## config.mk

```make
export PLATFORM = ihp-sg13g2
export DESIGN_NAME = controle_botoes_flat
export DESIGN_NICKNAME = d
export VERILOG_FILES = /design/src/rtl/controle_botoes_pkg.sv /design/src/rtl/controle_botoes_if.sv /design/src/rtl/controle_botoes_debounce_botao.sv /design/src/rtl/controle_botoes.sv /design/src/flat_wrapper.sv
export SDC_FILE = /design/constraint.sdc
export NUM_CORES = 1
export LEC_CHECK = 0
export ABC_AREA = 1
export BUFFER_PORTS_ARGS = -buffer_cell sg13g2_buf_2
export CAP_MARGIN = 20
export CORE_MARGIN = 25
export CORE_UTILIZATION = 25
export CTS_CLUSTER_DIAMETER = 80
export DETAILED_ROUTE_END_ITERATION = 8
export REMOVE_ABC_BUFFERS = 1
export SLEW_MARGIN = 20
export SYNTH_ARGS = -nofsm -noshare
export SYNTH_HDL_FRONTEND = slang
export SYNTH_SLANG_ARGS = --single-unit
```

## constraint.sdc

```tcl
create_clock -name clock -period 0.8 [get_ports clock]
set_input_delay 0.04 -clock clock [delete_from_list [all_inputs] [get_ports clock]]
set_output_delay 0.04 -clock clock [all_outputs]
set_load 0.02 [all_outputs]
```

## src/rtl/controle_botoes_pkg.sv

```systemverilog
// Shared constants and types for the LED-matrix map selector buttons.
// Holds the button index map, the default timing/map parameters and the
// wrap-around helpers used when stepping through maps.
package controle_botoes_pkg;

   // Button positions inside the 4-bit btn / pressed vectors
   localparam int BTN_PROX  = 0;
   localparam int BTN_ANT   = 1;
   localparam int BTN_HOME  = 2;
   localparam int BTN_PAUSA = 3;
   localparam int NUM_BTN   = 4;

   // Default parameter values for the top level
   localparam int DEF_DEBOUNCE_TICKS = 4;
   localparam int DEF_NUM_MAPAS      = 5;
   localparam int DEF_AUTO_TICKS     = 762;

   // Map index wide enough for up to 8 maps
   localparam int SEL_W = 3;
   typedef logic [SEL_W-1:0] sel_t;

   // Next map, wrapping from the last map back to 0
   function automatic sel_t sel_inc(input sel_t s, input int n);
      return (s == sel_t'(n - 1)) ? '0 : s + sel_t'(1);
   endfunction

   // Previous map, wrapping from 0 to the last map
   function automatic sel_t sel_dec(input sel_t s, input int n);
      return (s == '0) ? sel_t'(n - 1) : s - sel_t'(1);
   endfunction

endpackage

```

## src/rtl/controle_botoes_if.sv

```systemverilog
// Button-controller bundle: tick enable and raw buttons in, map index,
// press pulses and pause flag out. master = stimulus side, slave = controller.
// No handshake: every signal is sampled or produced once per clock.
interface controle_botoes_if;
   import controle_botoes_pkg::*;

   logic               tick;
   logic [NUM_BTN-1:0] btn;
   sel_t               sel;
   logic [NUM_BTN-1:0] pressed;
   logic               pausado;

   modport master (output tick, btn, input sel, pressed, pausado);
   modport slave  (input tick, btn, output sel, pressed, pausado);

endinterface

```

## src/rtl/controle_botoes_debounce_botao.sv

```systemverilog
// Single-button conditioner: 2-flop synchronizer, tick-based debounce, press pulse.
// Latency: 2 clocks sync + DEBOUNCE_TICKS ticks to stable level, +1 clock to pulse.
// No backpressure: the one-clock press pulse is produced unconditionally.
module debounce_botao
   import controle_botoes_pkg::*;
#(
   parameter int DEBOUNCE_TICKS = DEF_DEBOUNCE_TICKS
) (
   input  logic clock,
   input  logic reset,
   input  logic tick,
   input  logic btn,
   output logic pressed
);

   localparam int CNT_W = $clog2(DEBOUNCE_TICKS + 1);

   logic [1:0]       sync_q;
   logic             nivel_sync;
   logic [CNT_W-1:0] cnt_q;
   logic             stable_q;
   logic             stable_dly_q;

   assign nivel_sync = sync_q[1];

   // Two-flop synchronizer; resets to the released (high) level
   always_ff @(posedge clock) begin
      if (reset) sync_q <= 2'b11;
      else       sync_q <= {sync_q[0], btn};
   end

   // Debounce: count ticks while the level disagrees, adopt it after DEBOUNCE_TICKS
   always_ff @(posedge clock) begin
      if (reset) begin
         cnt_q    <= '0;
         stable_q <= 1'b1;
      end else if (nivel_sync == stable_q) begin
         cnt_q <= '0;
      end else if (tick) begin
         if (cnt_q == CNT_W'(DEBOUNCE_TICKS - 1)) begin
            stable_q <= nivel_sync;
            cnt_q    <= '0;
         end else begin
            cnt_q <= cnt_q + CNT_W'(1);
         end
      end
   end

   // Pulse for one clock after the stable level falls; releases are ignored
   always_ff @(posedge clock) begin
      if (reset) begin
         stable_dly_q <= 1'b1;
         pressed      <= 1'b0;
      end else begin
         stable_dly_q <= stable_q;
         pressed      <= stable_dly_q & ~stable_q;
      end
   end

endmodule

```

## src/rtl/controle_botoes.sv

```systemverilog
// Map selector: four debounced buttons step/home the LED-matrix map index (AUTO_SCROLL_EN adds auto-advance + pause).
// Latency: button edge to sel update = 2 sync clocks + DEBOUNCE_TICKS ticks + 2 clocks.
// No backpressure: sel updates on the clock after each accepted press pulse.
module controle_botoes
   import controle_botoes_pkg::*;
#(
   parameter int DEBOUNCE_TICKS = DEF_DEBOUNCE_TICKS,
   parameter int NUM_MAPAS      = DEF_NUM_MAPAS,
   parameter int AUTO_TICKS     = DEF_AUTO_TICKS
) (
   input logic              clock,
   input logic              reset,
   controle_botoes_if.slave bus
);

   // Reject unusable configurations at elaboration
   if (NUM_MAPAS < 2 || NUM_MAPAS > 8 || DEBOUNCE_TICKS < 1 || AUTO_TICKS < 1) begin : g_param_err
      $error("controle_botoes: parameter out of range");
   end

   logic [NUM_BTN-1:0] pressed;
   sel_t               sel_q;
   sel_t               sel_manual;
   logic               manual;

   for (genvar i = 0; i < NUM_BTN; i++) begin : g_btn
      debounce_botao #(
         .DEBOUNCE_TICKS (DEBOUNCE_TICKS)
      ) u_debounce (
         .clock   (clock),
         .reset   (reset),
         .tick    (bus.tick),
         .btn     (bus.btn[i]),
         .pressed (pressed[i])
      );
   end

   // Any navigation pulse (including next+previous together) counts as manual
   assign manual = pressed[BTN_PROX] | pressed[BTN_ANT] | pressed[BTN_HOME];

   // Manual target: home wins, next+previous cancel, otherwise step once
   always_comb begin
      sel_manual = sel_q;
      if (pressed[BTN_HOME])
         sel_manual = '0;
      else if (pressed[BTN_PROX] && !pressed[BTN_ANT])
         sel_manual = sel_inc(sel_q, NUM_MAPAS);
      else if (pressed[BTN_ANT] && !pressed[BTN_PROX])
         sel_manual = sel_dec(sel_q, NUM_MAPAS);
   end

`ifdef AUTO_SCROLL_EN
   localparam int AUTO_W = $clog2(AUTO_TICKS + 1);

   logic [AUTO_W-1:0] auto_cnt_q;
   logic              pausado_q;
   logic              auto_fire;

   assign auto_fire = bus.tick && !pausado_q && (auto_cnt_q == AUTO_W'(AUTO_TICKS - 1));

   // Pause toggles on each accepted press of the pause button
   always_ff @(posedge clock) begin
      if (reset)                   pausado_q <= 1'b0;
      else if (pressed[BTN_PAUSA]) pausado_q <= ~pausado_q;
   end

   // Tick counter for auto-advance; frozen while paused, restarted by manual navigation
   always_ff @(posedge clock) begin
      if (reset || manual)
         auto_cnt_q <= '0;
      else if (bus.tick && !pausado_q)
         auto_cnt_q <= auto_fire ? '0 : auto_cnt_q + AUTO_W'(1);
   end

   assign bus.pausado = pausado_q;
`else
   assign bus.pausado = 1'b0;
`endif

   // Map index register; manual pulses take priority over auto-advance
   always_ff @(posedge clock) begin
      if (reset)
         sel_q <= '0;
      else if (manual)
         sel_q <= sel_manual;
`ifdef AUTO_SCROLL_EN
      else if (auto_fire)
         sel_q <= sel_inc(sel_q, NUM_MAPAS);
`endif
   end

   assign bus.sel     = sel_q;
   assign bus.pressed = pressed;

endmodule

```

## src/flat_wrapper.sv

```systemverilog
// flat-port wrapper written by rule: the top's interface ports become plain ports
module controle_botoes_flat import controle_botoes_pkg::*;
#(
   parameter int DEBOUNCE_TICKS = DEF_DEBOUNCE_TICKS,
   parameter int NUM_MAPAS      = DEF_NUM_MAPAS,
   parameter int AUTO_TICKS     = DEF_AUTO_TICKS
)
  (clock, reset, bus_tick, bus_btn, bus_sel, bus_pressed, bus_pausado);
  controle_botoes_if bus_i ();
  input logic clock;
  input logic reset;
  input wire logic [$bits(bus_i.tick)-1:0] bus_tick;
  input wire logic [$bits(bus_i.btn)-1:0] bus_btn;
  output wire logic [$bits(bus_i.sel)-1:0] bus_sel;
  output wire logic [$bits(bus_i.pressed)-1:0] bus_pressed;
  output wire logic [$bits(bus_i.pausado)-1:0] bus_pausado;
  assign bus_i.tick = bus_tick;
  assign bus_i.btn = bus_btn;
  assign bus_sel = bus_i.sel;
  assign bus_pressed = bus_i.pressed;
  assign bus_pausado = bus_i.pausado;
  controle_botoes #(.DEBOUNCE_TICKS(DEBOUNCE_TICKS), .NUM_MAPAS(NUM_MAPAS), .AUTO_TICKS(AUTO_TICKS)) u_core (.clock(clock), .reset(reset), .bus(bus_i));
endmodule
```

Yosys cells after proc, flatten, opt, wreduce, memory -nomap -nowiden
Cells that the tools add are included.
{ "classes": {"addsub": 6, "n_eq_ne": 9, "mux": 9, "bitwise": 14, "n_reduce_logical": 15} }
{ "ops": {"columns": ["cell", "count"], "rows": [
  ["$mux W3", 9],
  ["$add A3 B1 Y3 const B", 5],
  ["$eq A3 B2 Y1 const B", 4],
  ["$reduce_and A3 Y1", 4],
  ["$not A1 Y1", 8],
  ["$reduce_or A2 Y1", 4],
  ["$and A1 B1 Y1", 4],
  ["$eq A1 B1 Y1", 4],
  ["$eq A3 B3 Y1 const B", 1],
  ["$logic_not A3 Y1", 1],
  ["$reduce_bool A3 Y1", 1],
  ["$sub A3 B1 Y3 const B", 1],
  ["$logic_and A1 B1 Y1", 2],
  ["$logic_not A1 Y1", 2],
  ["$or A1 B1 Y1", 2],
  ["$reduce_and A2 Y1", 1]
]} }
{ "word_totals": {"register_bits": 35, "input_bits": 7, "out_inout_bits": 8, "elab_cells": 74} }

Depth between registers and ports, before layout
Gate-level depths: netlist of the first run.
{ "depth": {"depth_word": 5, "mapped_depth": 8, "mapped_depth_nobuf": 8} }

Cells and area by module
Synthesis of the first run repeated with hierarchy kept, for this count alone.
{ "hier_totals": {"cells_unflattened": 180, "hier_area_um2": 2930.3} }
{ "by_module_without_submodules": {"columns": ["module", "instances", "cells_each", "area_per_inst_um2", "seq_area_each_um2"], "rows": [
  ["debounce_botao", 4, 34, 602.4, 391.9],
  ["controle_botoes", 1, 44, 520.7, 147.0]
]} }

Worst setup path after synthesis of the first run
Ideal clock, no wire load.
{ "synth_timing": {"path_type": "reg-to-reg", "startpoint": "register u_core.sel_q[1], in the netlist u_core.bus.sel[1]", "endpoint": "register u_core.sel_q[1], in the netlist u_core.bus.sel[1]", "setup_ns": 0.118, "arrival_time_ns": 0.621, "required_ns": 0.682, "slack_ns": 0.061, "path_stages_with_launch": 7, "n_path_buf": 0, "period_less_slack_ns": 0.739, "path_cell_list": "dfrbpq_1 > xnor2_1 > nand2_2 > nor2b_2 > nor2_2 > nor2b_2 > nor2b_2"} }
{ "synth_between": {"elab_chain_cells": 5, "word_cells_on_any_way": 9, "cone_classes": "2 x add/sub; 1 x eq/ne; 5 x mux; 1 x reduce/logical"} }
{ "synth_rtl": {"columns": ["element", "line", "rtl"], "rows": [
  ["start: declaration", "controle_botoes.sv:22", "sel_t sel_q;"],
  ["start signal: assignment", "controle_botoes.sv:85", "sel_q <= sel_manual;"],
  ["$sub A3 B1 Y3 / $logic_not A3 Y1 (equally long branches)", "controle_botoes_pkg.sv:29", "return (s == '0) ? sel_t'(n - 1) : s - sel_t'(1);"],
  ["$mux W3", "controle_botoes_pkg.sv:29", null],
  ["$mux W3", "controle_botoes.sv:48", "else if (pressed[BTN_ANT] && !pressed[BTN_PROX])"],
  ["$mux W3 *", "controle_botoes.sv:46", "else if (pressed[BTN_PROX] && !pressed[BTN_ANT])"],
  ["$mux W3 *", "controle_botoes.sv:44", "if (pressed[BTN_HOME])"]
]} }
Mark *: on every way between the ends. The rest lies on a longest branch, timed or not. The select of a mux whose other input is x is not followed.
A chain may end at the register's enable or synchronous reset.

Worst setup path after layout of the first run
{ "layout_timing": {"startpoint": "register u_core.g_btn[1].u_debounce.pressed", "endpoint": "register u_core.sel_q[1], in the netlist u_core.bus.sel[1]"} }
{ "layout_between": {"elab_chain_cells": 4, "word_cells_on_any_way": 9, "cone_classes": "2 x mux; 2 x bitwise; 5 x reduce/logical"} }
{ "layout_rtl": {"columns": ["element", "line", "rtl"], "rows": [
  ["start: declaration", "controle_botoes_debounce_botao.sv:13", "output logic pressed"],
  ["start signal: assignment", "controle_botoes_debounce_botao.sv:56", "pressed <= stable_dly_q & ~stable_q;"],
  ["$logic_not A1 Y1", "controle_botoes.sv:46", null],
  ["$logic_and A1 B1 Y1", "controle_botoes.sv:46", null],
  ["$reduce_bool A3 Y1 (no line) / $mux W3 (equally long branches)", null, null],
  ["$reduce_and A2 Y1 (no line) / $mux W3 (equally long branches)", null, null]
]} }
Parallel ways exist; a longest one is shown, timed or not.

==> key figures, run 1 <==
Drt
  • Vias per cell: 4.638
  • Metal3 wire length: 1783 um
  • Final WL: 3685 um
  • Post-route ant nets: 0
  • Drt first pass iters: 3
  • Metal4 wire length: 20 um
  • DRT iter0 DRCs: 32
  • Wire length on Metal2: 1881 um
  • Post-route DRC violation count: 0
  • Vias: 1025
  • Routed wire length per instance: 16.67 um

Clocking
  • Worst-Skew Late Latency: 0.22 ns
  • CTS Buf Count: 9
  • CTS root buf: buf_4
  • Bufs on Longest Clock Path: 2
  • H-tree Lvls: 3
  • Clock sink total: 35
  • Clock transition at path regs: 0.04 ns
  • CTS tree: done

Power
  • P_sw: 0.0004625 W
  • Sw Ratio: 14.34%
  • P per Cell Area: 954.2 mW/mm^2
  • Cell Int Power: 0.002762 W
  • Comb power frac: 2.8%
  • Worst VDD drop: 4255 uV
  • P_leak: 467.9 nW
  • Seq pwr share: 71.2%
  • Clock share of power: 26.0%

Cells and area
  • Area grow syn2layout: 22.40%
  • Final #Nets: 225
  • N_diodes: 0
  • Number of fill cells: 722
  • Design area: 0.003380 mm^2
  • Share of cells above drive strength 1: 19.91%

Floorplanning
  • I/O pins: 15
  • Die area: 0.02406 mm^2
  • Core area: 0.01068 mm^2
  • Initial core utilization: 25.86%
  • DIE WIDTH: 155.1 um
  • Num rows: 27
  • Well-Tap Cells: 0
  • Die height: 155.1 um

Synth
  • Syn avg cell area: 17.82 um^2
  • Post-synthesis instance total: 155
  • Register bit total from synthesis: 35
  • Syn Std Cell Area: 0.002762 mm^2
  • Synthesis Warnings: 1
  • Register area share after synthesis: 62.09%
  • Distinct cells, synth: 24
  • Largest cells by area after synthesis: dfrbpq_1 62%, nand2b_1 3.9%, nand2_1 3.7%, inv_1 3.4%, nand2_2 2.8%
  • Yosys top cell area share: 62.09%
  • Yosys top cell by area: dfrbpq_1

Critical path
  • CP required: 0.91 ns
  • Worst Setup End Kind: register
  • Worst setup path class: reg -> reg
  • Arrival time at the worst endpoint: 0.88 ns
  • Critical Path Start Type: register
  • CP max FO: 7

Global routing
  • Overflow left after global routing: 0
  • First-pass GRT wire length: 6177 um
  • Total GRT Usage: 2.393%
  • Largest net degree at the start of global routing: 9
  • Vias in the first global route: 1087
  • Initial antenna violation count: 0

STA
  • Max-fanout violation count: 0
  • Unrepaired setup endpoints after global routing: true
  • Measured slew at the worst slew-check pin: 0.1644 ns
  • FMAX: 1285 MHz
  • Final Hold Viols: 0
  • Worst setup margin: 0.02187 ns
  • Final Setup Violations: 0
  • Fin crit period: 0.7781 ns
  • Max-slew violations: 0
  • Max Clock Skew: 0.003209 ns
  • Period Utilization, post-route: 97.27%
  • WHS: 0.06890 ns
  • TNS Setup: 0 ns
  • Normalized max-slew margin: 93.44%

Worst hold path
  • Hold WC Path Type: in -> reg

Flow run
  • Max capacitance violation total: 0

Placed design
  • Post-DP HPWL: 2722 um
  • Worst slack at placement: 0.03553 ns
  • Placed inst area: 0.003110 mm^2
  • Count of input and output buffers: 13
  • Gp weighted congestion: 0.4785

Status
  • Status: complete, no violations
==> critical path, stage by stage, from the launching register on <==
cell,delay [ns]
dfrbpq_2,0.20
inv_4,0.02
nand2_2,0.12
a21oi_2,0.13
nand2_2,0.06
nor2_2,0.06
nor2b_2,0.04
nor2b_2,0.04
==> through the flow <==
stage               power, W  utilization, %  cells
global placement    0.002393           29.12    200
global route        0.003356           31.65    221
CTS                 0.003270           31.36    219
detailed placement  0.002395           29.12    200
finish              0.003225           31.65    221
floorplan           0.002367               -    182
==> synthesized netlist by cell type <==
cell type / number
nor2_2: 2
nand2_2: 7
inv_2: 2
a21oi_2: 1
xnor2_1: 4
tiehi: 1
nand4_1: 3
nand3b_1: 4
nand3_1: 7
tielo: 1
nor4_1: 3
a21oi_1: 7
inv_4: 1
nor3_1: 3
nor2_1: 10
nand2b_1: 12
buf_2: 1
inv_1: 17
o21ai_1: 7
buf_1: 6
nand2_1: 14
nor2b_2: 3
dfrbpq_1: 35
nor2b_1: 4
==> path summary, 6_finish.rpt <==
kind	slack [ns]	from	cells past startpoint	to
worst max-delay path	0.02	u_core.g_btn[1].u_debounce.pressed	7	u_core.bus.sel[1]
worst min-delay path	0.07	bus_tick	3	u_core.g_btn[3].u_debounce.cnt_q[0]
worst max register to register	0.02	u_core.g_btn[1].u_debounce.pressed	7	u_core.bus.sel[1]
worst min register to register	0.26	u_core.g_btn[1].u_debounce.stable_dly_q	1	u_core.g_btn[1].u_debounce.pressed
==> power groups by stage <==
| stage | registers, W | logic [W] | clock network [W] |
|---|---|---|---|
| floorplan | 0.00232 | 0.0000468 | 0 |
| global placement | 0.00232 | 0.0000721 | 0 |
| detailed placement | 0.00232 | 0.0000733 | 0 |
| CTS | 0.00230 | 0.0000880 | 0.000887 |
| global route | 0.00230 | 0.000102 | 0.000959 |
| finish | 0.00230 | 0.0000896 | 0.000839 |
==> cells by family (layout without fill, tap and decap cells) <==
| family | Yosys count | after routing | synth area share, % |
|---|---|---|---|
| and+or+nand+nor | 72 | 72 | 23.98 |
| AOI/OAI and AO/OA | 15 | 15 | 5.125 |
| buffers and inverters | 27 | 59 | 6.176 |
| other | 2 | 36 | 0.5256 |
| DFF | 35 | 35 | 62.09 |
| xor gates and xnor gates | 4 | 4 | 2.102 |
==> cell usage in the layout, fill, tap and decap left out, drive strengths merged, types with 5 or more instances in the layout <==
cell	count
a21oi	8
buf	29
nand3	7
tiehi	35
inv	25
nand2	21
dfrbpq	35
dlygate4sd3	5
nor2	12
nand2b	12
nor2b	7
o21ai	7
==> layer usage <==
metal | up-vias | share of wire, % | global-route usage, %
Metal5 | - | 0 | 0
Metal4 | 0 | 0.54 | 0
Metal3 | 6 | 48 | 4.385
Metal2 | 407 | 51 | 5.263
Metal1 | 612 | - | -
==> flip-flops by register name, indices dropped and copies added, names as in the netlist <==
name / cells
u_core.bus.sel: 3
u_core.g_btn.u_debounce.cnt_q: 12
u_core.g_btn.u_debounce.pressed: 4
u_core.g_btn.u_debounce.stable_q: 4
u_core.g_btn.u_debounce.sync_q: 8
u_core.g_btn.u_debounce.stable_dly_q: 4
==> cell type report <==
| type | instances | area [um^2] | area share (%) |
|---|---|---|---|
| multi-input cells | 91 | 872.7 | 25.82 |
| flip-flops and latches | 35 | 1720 | 50.89 |
| clock inverters | 5 | 27.22 | 0.8052 |
| clock buffers | 9 | 130.6 | 3.865 |
| repair buffers | 25 | 250.4 | 7.407 |
| inverters | 20 | 117.9 | 3.489 |
| tie cells | 36 | 261.3 | 7.729 |
==> what timing repair did <==
item | 4_1_cts | 5_1_grt
gates resized for setup | 0 | 6
setup buffers | 0 | 2
endpoints found under the setup margin | 0 | 4
hold endpoints to repair | 7 | 0
hold buffers | 5 | 0
Power figures use the tool's default switching activity.
==> run 2: changes to the inputs <==
Clock period 0.8 ns to 0.9 ns, I/O delays scaled along.
==> key figures, run 2 (same netlist as run 1, synthesis figures left out) <==
Power
  • P_sw: 0.0004136 W
  • Seq pwr share: 71.1%
  • P_leak: 474.0 nW
  • Sw Ratio: 14.41%
  • Worst VDD drop: 7291 uV
  • Final Power: 0.002869 W
  • P per Cell Area: 856.2 mW/mm^2
  • Cell Int Power: 0.002455 W
  • Comb power frac: 2.8%
  • Clock share of power: 26.1%

Floorplanning
  • Core area: 0.01068 mm^2
  • Initial core utilization: 25.86%
  • Die height: 155.1 um
  • Die area: 0.02406 mm^2
  • I/O pins: 15
  • Well-Tap Cells: 0
  • DIE WIDTH: 155.1 um
  • Num rows: 27

Critical path
  • Critical path, cell by cell: dlygate4sd3_1, buf_2, inv_2, buf_2, o21ai_1, a21oi_1
  • Arrival time at the worst endpoint: 0.87 ns
  • Worst setup path class: in -> reg
  • Critical Path Start Type: input port
  • Max incr delay on CP: 0.36 ns
  • CP required: 0.99 ns
  • CP max FO: 8
  • Slowest cell on the critical path: dlygate4sd3_1
  • Worst Setup End Kind: register
  • Most used cell, CP: buf_2

STA
  • Worst setup margin: 0.1181 ns
  • Max Clock Skew: 0.004958 ns
  • Period Utilization, post-route: 86.88%
  • Max-fanout violation count: 0
  • Final Setup Violations: 0
  • Measured slew at the worst slew-check pin: 0.1569 ns
  • Final Hold Viols: 0
  • Max-slew violations: 0
  • FMAX: 1279 MHz
  • Normalized max-slew margin: 93.74%
  • Unrepaired setup endpoints after global routing: false
  • Fin crit period: 0.7819 ns
  • TNS Setup: 0 ns

Drt
  • Vias per cell: 4.717
  • Vias: 1033
  • Final WL: 3593 um
  • Metal3 wire length: 1737 um
  • Post-route ant nets: 0
  • Drt first pass iters: 4
  • DRT iter0 DRCs: 21
  • Post-route DRC violation count: 0
  • Routed wire length per instance: 16.41 um
  • Wire length on Metal2: 1844 um
  • Metal4 wire length: 11 um

Clocking
  • Clock sink total: 35
  • CTS root buf: buf_4
  • Worst-Skew Late Latency: 0.22 ns
  • Clock transition at path regs: 0.04 ns
  • Postcts setup bufs: 0
  • H-tree Lvls: 3
  • CTS Buf Count: 9
  • Bufs on Longest Clock Path: 2
  • CTS tree: done

Global routing
  • Vias in the first global route: 1083
  • Overflow left after global routing: 0
  • Total GRT Usage: 2.281%
  • Initial antenna violation count: 0
  • First-pass GRT wire length: 6062 um
  • Largest net degree at the start of global routing: 9

Placed design
  • Worst slack at placement: 0.1337 ns
  • Count of input and output buffers: 13
  • Gp weighted congestion: 0.4785
  • Post-DP HPWL: 2697 um

Cells and area
  • Top reg by flops: u_core.g_btn.u_debounce.cnt_q
  • Final #Nets: 223
  • Area grow syn2layout: 21.35%
  • Share of cells above drive strength 1: 17.81%
  • N_diodes: 0
  • Most frequent cells in the layout: 35 x dfrbpq_1, 35 x tiehi, 22 x inv_1
  • Top flop regs: u_core.g_btn.u_debounce.cnt_q (12), u_core.g_btn.u_debounce.sync_q (8)
  • Max reg flops: 12
  • Number of fill cells: 696

Worst hold path
  • Hold WC Path Type: in -> reg

Flow run
  • Max capacitance violation total: 0

Status
  • Status: complete, no violations
run 2: per-layer routing:
metal | share of wire, % | global-route usage [%] | vias up
Metal5 | 0 | 0 | -
Metal3 | 48 | 4.239 | 6
Metal4 | 0.31 | 0 | 0
Metal1 | - | - | 607
Metal2 | 51 | 4.939 | 420
run 2: power groups by stage:
| stage | clock (W) | sequential (W) | combinational, W |
|---|---|---|---|
| final | 0.000748 | 0.00204 | 0.0000808 |
| after detailed placement | 0 | 0.00206 | 0.0000650 |
| after floorplan | 0 | 0.00206 | 0.0000416 |
| after global placement | 0 | 0.00206 | 0.0000641 |
| after CTS | 0.000782 | 0.00204 | 0.0000782 |
| after global routing | 0.000843 | 0.00204 | 0.0000918 |
run 2: final cells by class:
class	instances	area (um^2)	share of cell area (%)
inverter	20	117.9	3.519
multi-input combinational	91	861.8	25.72
clock buffer	9	130.6	3.898
sequential	35	1715	51.16
tie	36	261.3	7.796
clock inverter	5	27.22	0.8121
timing repair buffer	23	237.7	7.093
run 2: final timing paths:
| check | from | end | slack, ns | depth (start not counted) |
|---|---|---|---|---|
| min | bus_tick | u_core.g_btn[2].u_debounce.cnt_q[1] | 0.07 | 3 |
| max reg2reg | u_core.g_btn[1].u_debounce.pressed | u_core.bus.sel[0] | 0.12 | 6 |
| max | reset | u_core.bus.sel[0] | 0.12 | 6 |
| min reg2reg | u_core.g_btn[3].u_debounce.stable_dly_q | u_core.g_btn[3].u_debounce.pressed | 0.26 | 1 |
run 2: through the flow:
stage	util (%)	hold slack, ns	std cells	area (um^2)
floorplan	-	0.1057	182	2956
global placement	29.12	0.2078	200	3110
detailed placement	29.12	0.2103	200	3110
CTS	31.36	0.06141	219	3349
global route	31.38	0.07524	219	3351
finish	31.38	0.07417	219	3351
run 2: worst max-delay path: cells and delay by family:
family	cells	cell delay [ns]
buf+inv	4	0.69
compound gates	2	0.14
run 2: what timing repair did:
item                                   CTS  global route
setup endpoints to repair                0             1
resized for setup                        0             1
hold buffers                             5             0
endpoints found under the hold margin    5             0
==> run 3: changes to the inputs <==
Settings changed: BUFFER_PORTS_ARGS -buffer_cell sg13g2_buf_2 to -buffer_cell sg13g2_buf_4.
Clock period 0.9 ns to 1 ns, I/O delays scaled along.
==> key figures, run 3 (same netlist as run 1, synthesis figures left out) <==
Floorplanning
  • Die area: 0.02406 mm^2
  • DIE WIDTH: 155.1 um
  • Die height: 155.1 um
  • I/O pins: 15
  • Num rows: 27
  • Initial core utilization: 25.86%
  • Core area: 0.01068 mm^2
  • Well-Tap Cells: 0

Cells and area
  • Top flop regs: u_core.g_btn.u_debounce.cnt_q (12), u_core.g_btn.u_debounce.sync_q (8)
  • Non-Filler Instances: 217
  • Number of fill cells: 703
  • Multi-input gate area: 861.8 um^2
  • Area grow syn2layout: 23.32%
  • Most frequent cells in the layout: 35 x dfrbpq_1, 35 x tiehi, 22 x inv_1, 22 x buf_4, 14 x nand2_1
  • Top reg by flops: u_core.g_btn.u_debounce.cnt_q
  • Storage cell area: 0.001715 mm^2
  • Final #Nets: 221
  • Share of cells above drive strength 1: 17.51%
  • Max reg flops: 12
  • N_diodes: 0

STA
  • Period Utilization, post-route: 79.92%
  • Fin crit period: 0.7992 ns
  • Normalized max-slew margin: 93.65%
  • Final Setup Violations: 0
  • Unrepaired setup endpoints after global routing: false
  • Final Hold Viols: 0
  • TNS Setup: 0 ns
  • Max Clock Skew: 0.004620 ns
  • Max-fanout violation count: 0
  • FMAX: 1251 MHz
  • Measured slew at the worst slew-check pin: 0.1592 ns
  • Max-slew violations: 0

Status
  • Status: complete, no violations

Critical path
  • CP required: 1.10 ns
  • Worst Setup End Kind: register
  • Critical Path Start Type: input port
  • RR Startpoint: u_core.g_btn[1].u_debounce.pressed
  • Slowest cell on the critical path: dlygate4sd3_1
  • R2r worst-path depth: 7
  • Arrival time at the worst endpoint: 0.90 ns
  • R2R Setup Slk: 0.23 ns
  • Critical path, cell by cell: dlygate4sd3_1, buf_4, inv_2, buf_1, nand2b_1, nor2b_1
  • Max incr delay on CP: 0.36 ns
  • FF-to-FF End: u_core.bus.sel[1]
  • CP max FO: 7
  • Worst setup path class: in -> reg

Drt
  • Post-route DRC violation count: 0
  • Post-route ant nets: 0
  • DRT iter0 DRCs: 26
  • Vias per cell: 4.659
  • Routed wire length per instance: 16.29 um
  • Drt first pass iters: 4
  • Vias: 1011
  • Final WL: 3535 um

Worst hold path
  • Hold WC Path Type: in -> reg
  • Hold-critical path depth: 3
  • Hold endpoint: u_core.g_btn[3].u_debounce.cnt_q[0]
  • Hold Crit Start: bus_tick

Power
  • P_sw: 0.0003735 W
  • Sw Ratio: 14.44%
  • Clock share of power: 26.1%
  • P_leak: 469.2 nW
  • Comb power frac: 2.9%
  • Worst VDD drop: 6147 uV
  • Seq pwr share: 71.0%
  • Cell Int Power: 0.002213 W
  • P per Cell Area: 759.7 mW/mm^2

Placed design
  • Post-DP HPWL: 2694 um
  • Gp weighted congestion: 0.4806
  • Count of input and output buffers: 13
  • Placed cells: 198

Clocking
  • CTS root buf: buf_4
  • Postcts setup bufs: 0
  • Post-CTS Resized: 0
  • Clock sink total: 35
  • Worst-Skew Late Latency: 0.22 ns
  • CTS tree: done
  • CTS Buf Count: 9
  • Bufs on Longest Clock Path: 2
  • H-tree Lvls: 3
  • Clock transition at path regs: 0.04 ns

Global routing
  • Initial antenna violation count: 0
  • Overflow left after global routing: 0
  • Vias in the first global route: 1050
  • Total GRT Usage: 2.306%
  • First-pass GRT wire length: 5947 um
  • Largest net degree at the start of global routing: 9

Flow run
  • Max capacitance violation total: 0
==> run 3: cell types whose count changed in the layout (fill, tap and decap cells not counted) <==
cell   before  now
buf_2      14    0
buf_4       9   22
buf_1       4    3
==> run 3: area by class of cell <==
cell class	count	area share, %
Multi-Input combinational cell	91	25.31
Clock buffer	9	3.836
Timing Repair Buffer	21	8.578
Clock inverter	5	0.7991
Inverter	20	3.463
Sequential cell	35	50.35
Tie cell	36	7.672
==> run 3: through the flow <==
| stage | power (W) | util, % | worst slack (ns) | cell area [um^2] | hold WS [ns] |
|---|---|---|---|---|---|
| 2_1_floorplan | 0.001893 | - | 0.2376 | 2956 | 0.1107 |
| 3_3_place_gp | 0.001918 | 29.65 | 0.2416 | 3166 | 0.2100 |
| 3_5_place_dp | 0.001919 | 29.65 | 0.2399 | 3166 | 0.2121 |
| 4_1_cts | 0.002622 | 31.89 | 0.1819 | 3406 | 0.02793 |
| 5_1_grt | 0.002695 | 31.89 | 0.1165 | 3406 | 0.03094 |
| 6_report | 0.002587 | 31.89 | 0.2008 | 3406 | 0.04262 |
==> run 3: critical path: cells and delay by family <==
kind                   cells  cell delay (ns)
and+or+nand+nor            2             0.17
buffers and inverters      4             0.68
==> run 3: how the worst max path moves through the flow <==
stage	from	end	slack [ns]
final	reset	u_core.g_btn[0].u_debounce.pressed	0.20
after global routing	reset	u_core.g_btn[0].u_debounce.pressed	0.12
after CTS	reset	u_core.g_btn[0].u_debounce.pressed	0.18
after floorplan	u_core.g_btn[0].u_debounce.pressed	u_core.bus.sel[1]	0.24
after global placement	u_core.g_btn[0].u_debounce.pressed	u_core.bus.sel[1]	0.24
after detailed placement	u_core.bus.sel[1]	u_core.bus.sel[1]	0.24
==> run 3: power by group through the flow <==
stage / sequential, W / combinational (W) / clock, W
finish: 0.00184 / 0.0000748 / 0.000676
global placement: 0.00186 / 0.0000611 / 0
floorplan: 0.00186 / 0.0000375 / 0
CTS: 0.00184 / 0.0000742 / 0.000713
detailed placement: 0.00186 / 0.0000622 / 0
global route: 0.00183 / 0.0000856 / 0.000776
==> run 3: metal layers <==
layer	share of wire, %	vias to the layer above	wire, um	global-route usage, %
Metal1	-	604	-	-
Metal2	49	403	1746	5.015
Metal3	50	4	1777	4.268
Metal4	0.31	0	11	0
Metal5	0	-	0	0
==> run 3: timing repair <==
| action | CTS | global route |
|---|---|---|
| endpoints found under the setup margin | 0 | 0 |
| hold buffers | 5 | 0 |
| endpoints found under the hold margin | 7 | 0 |
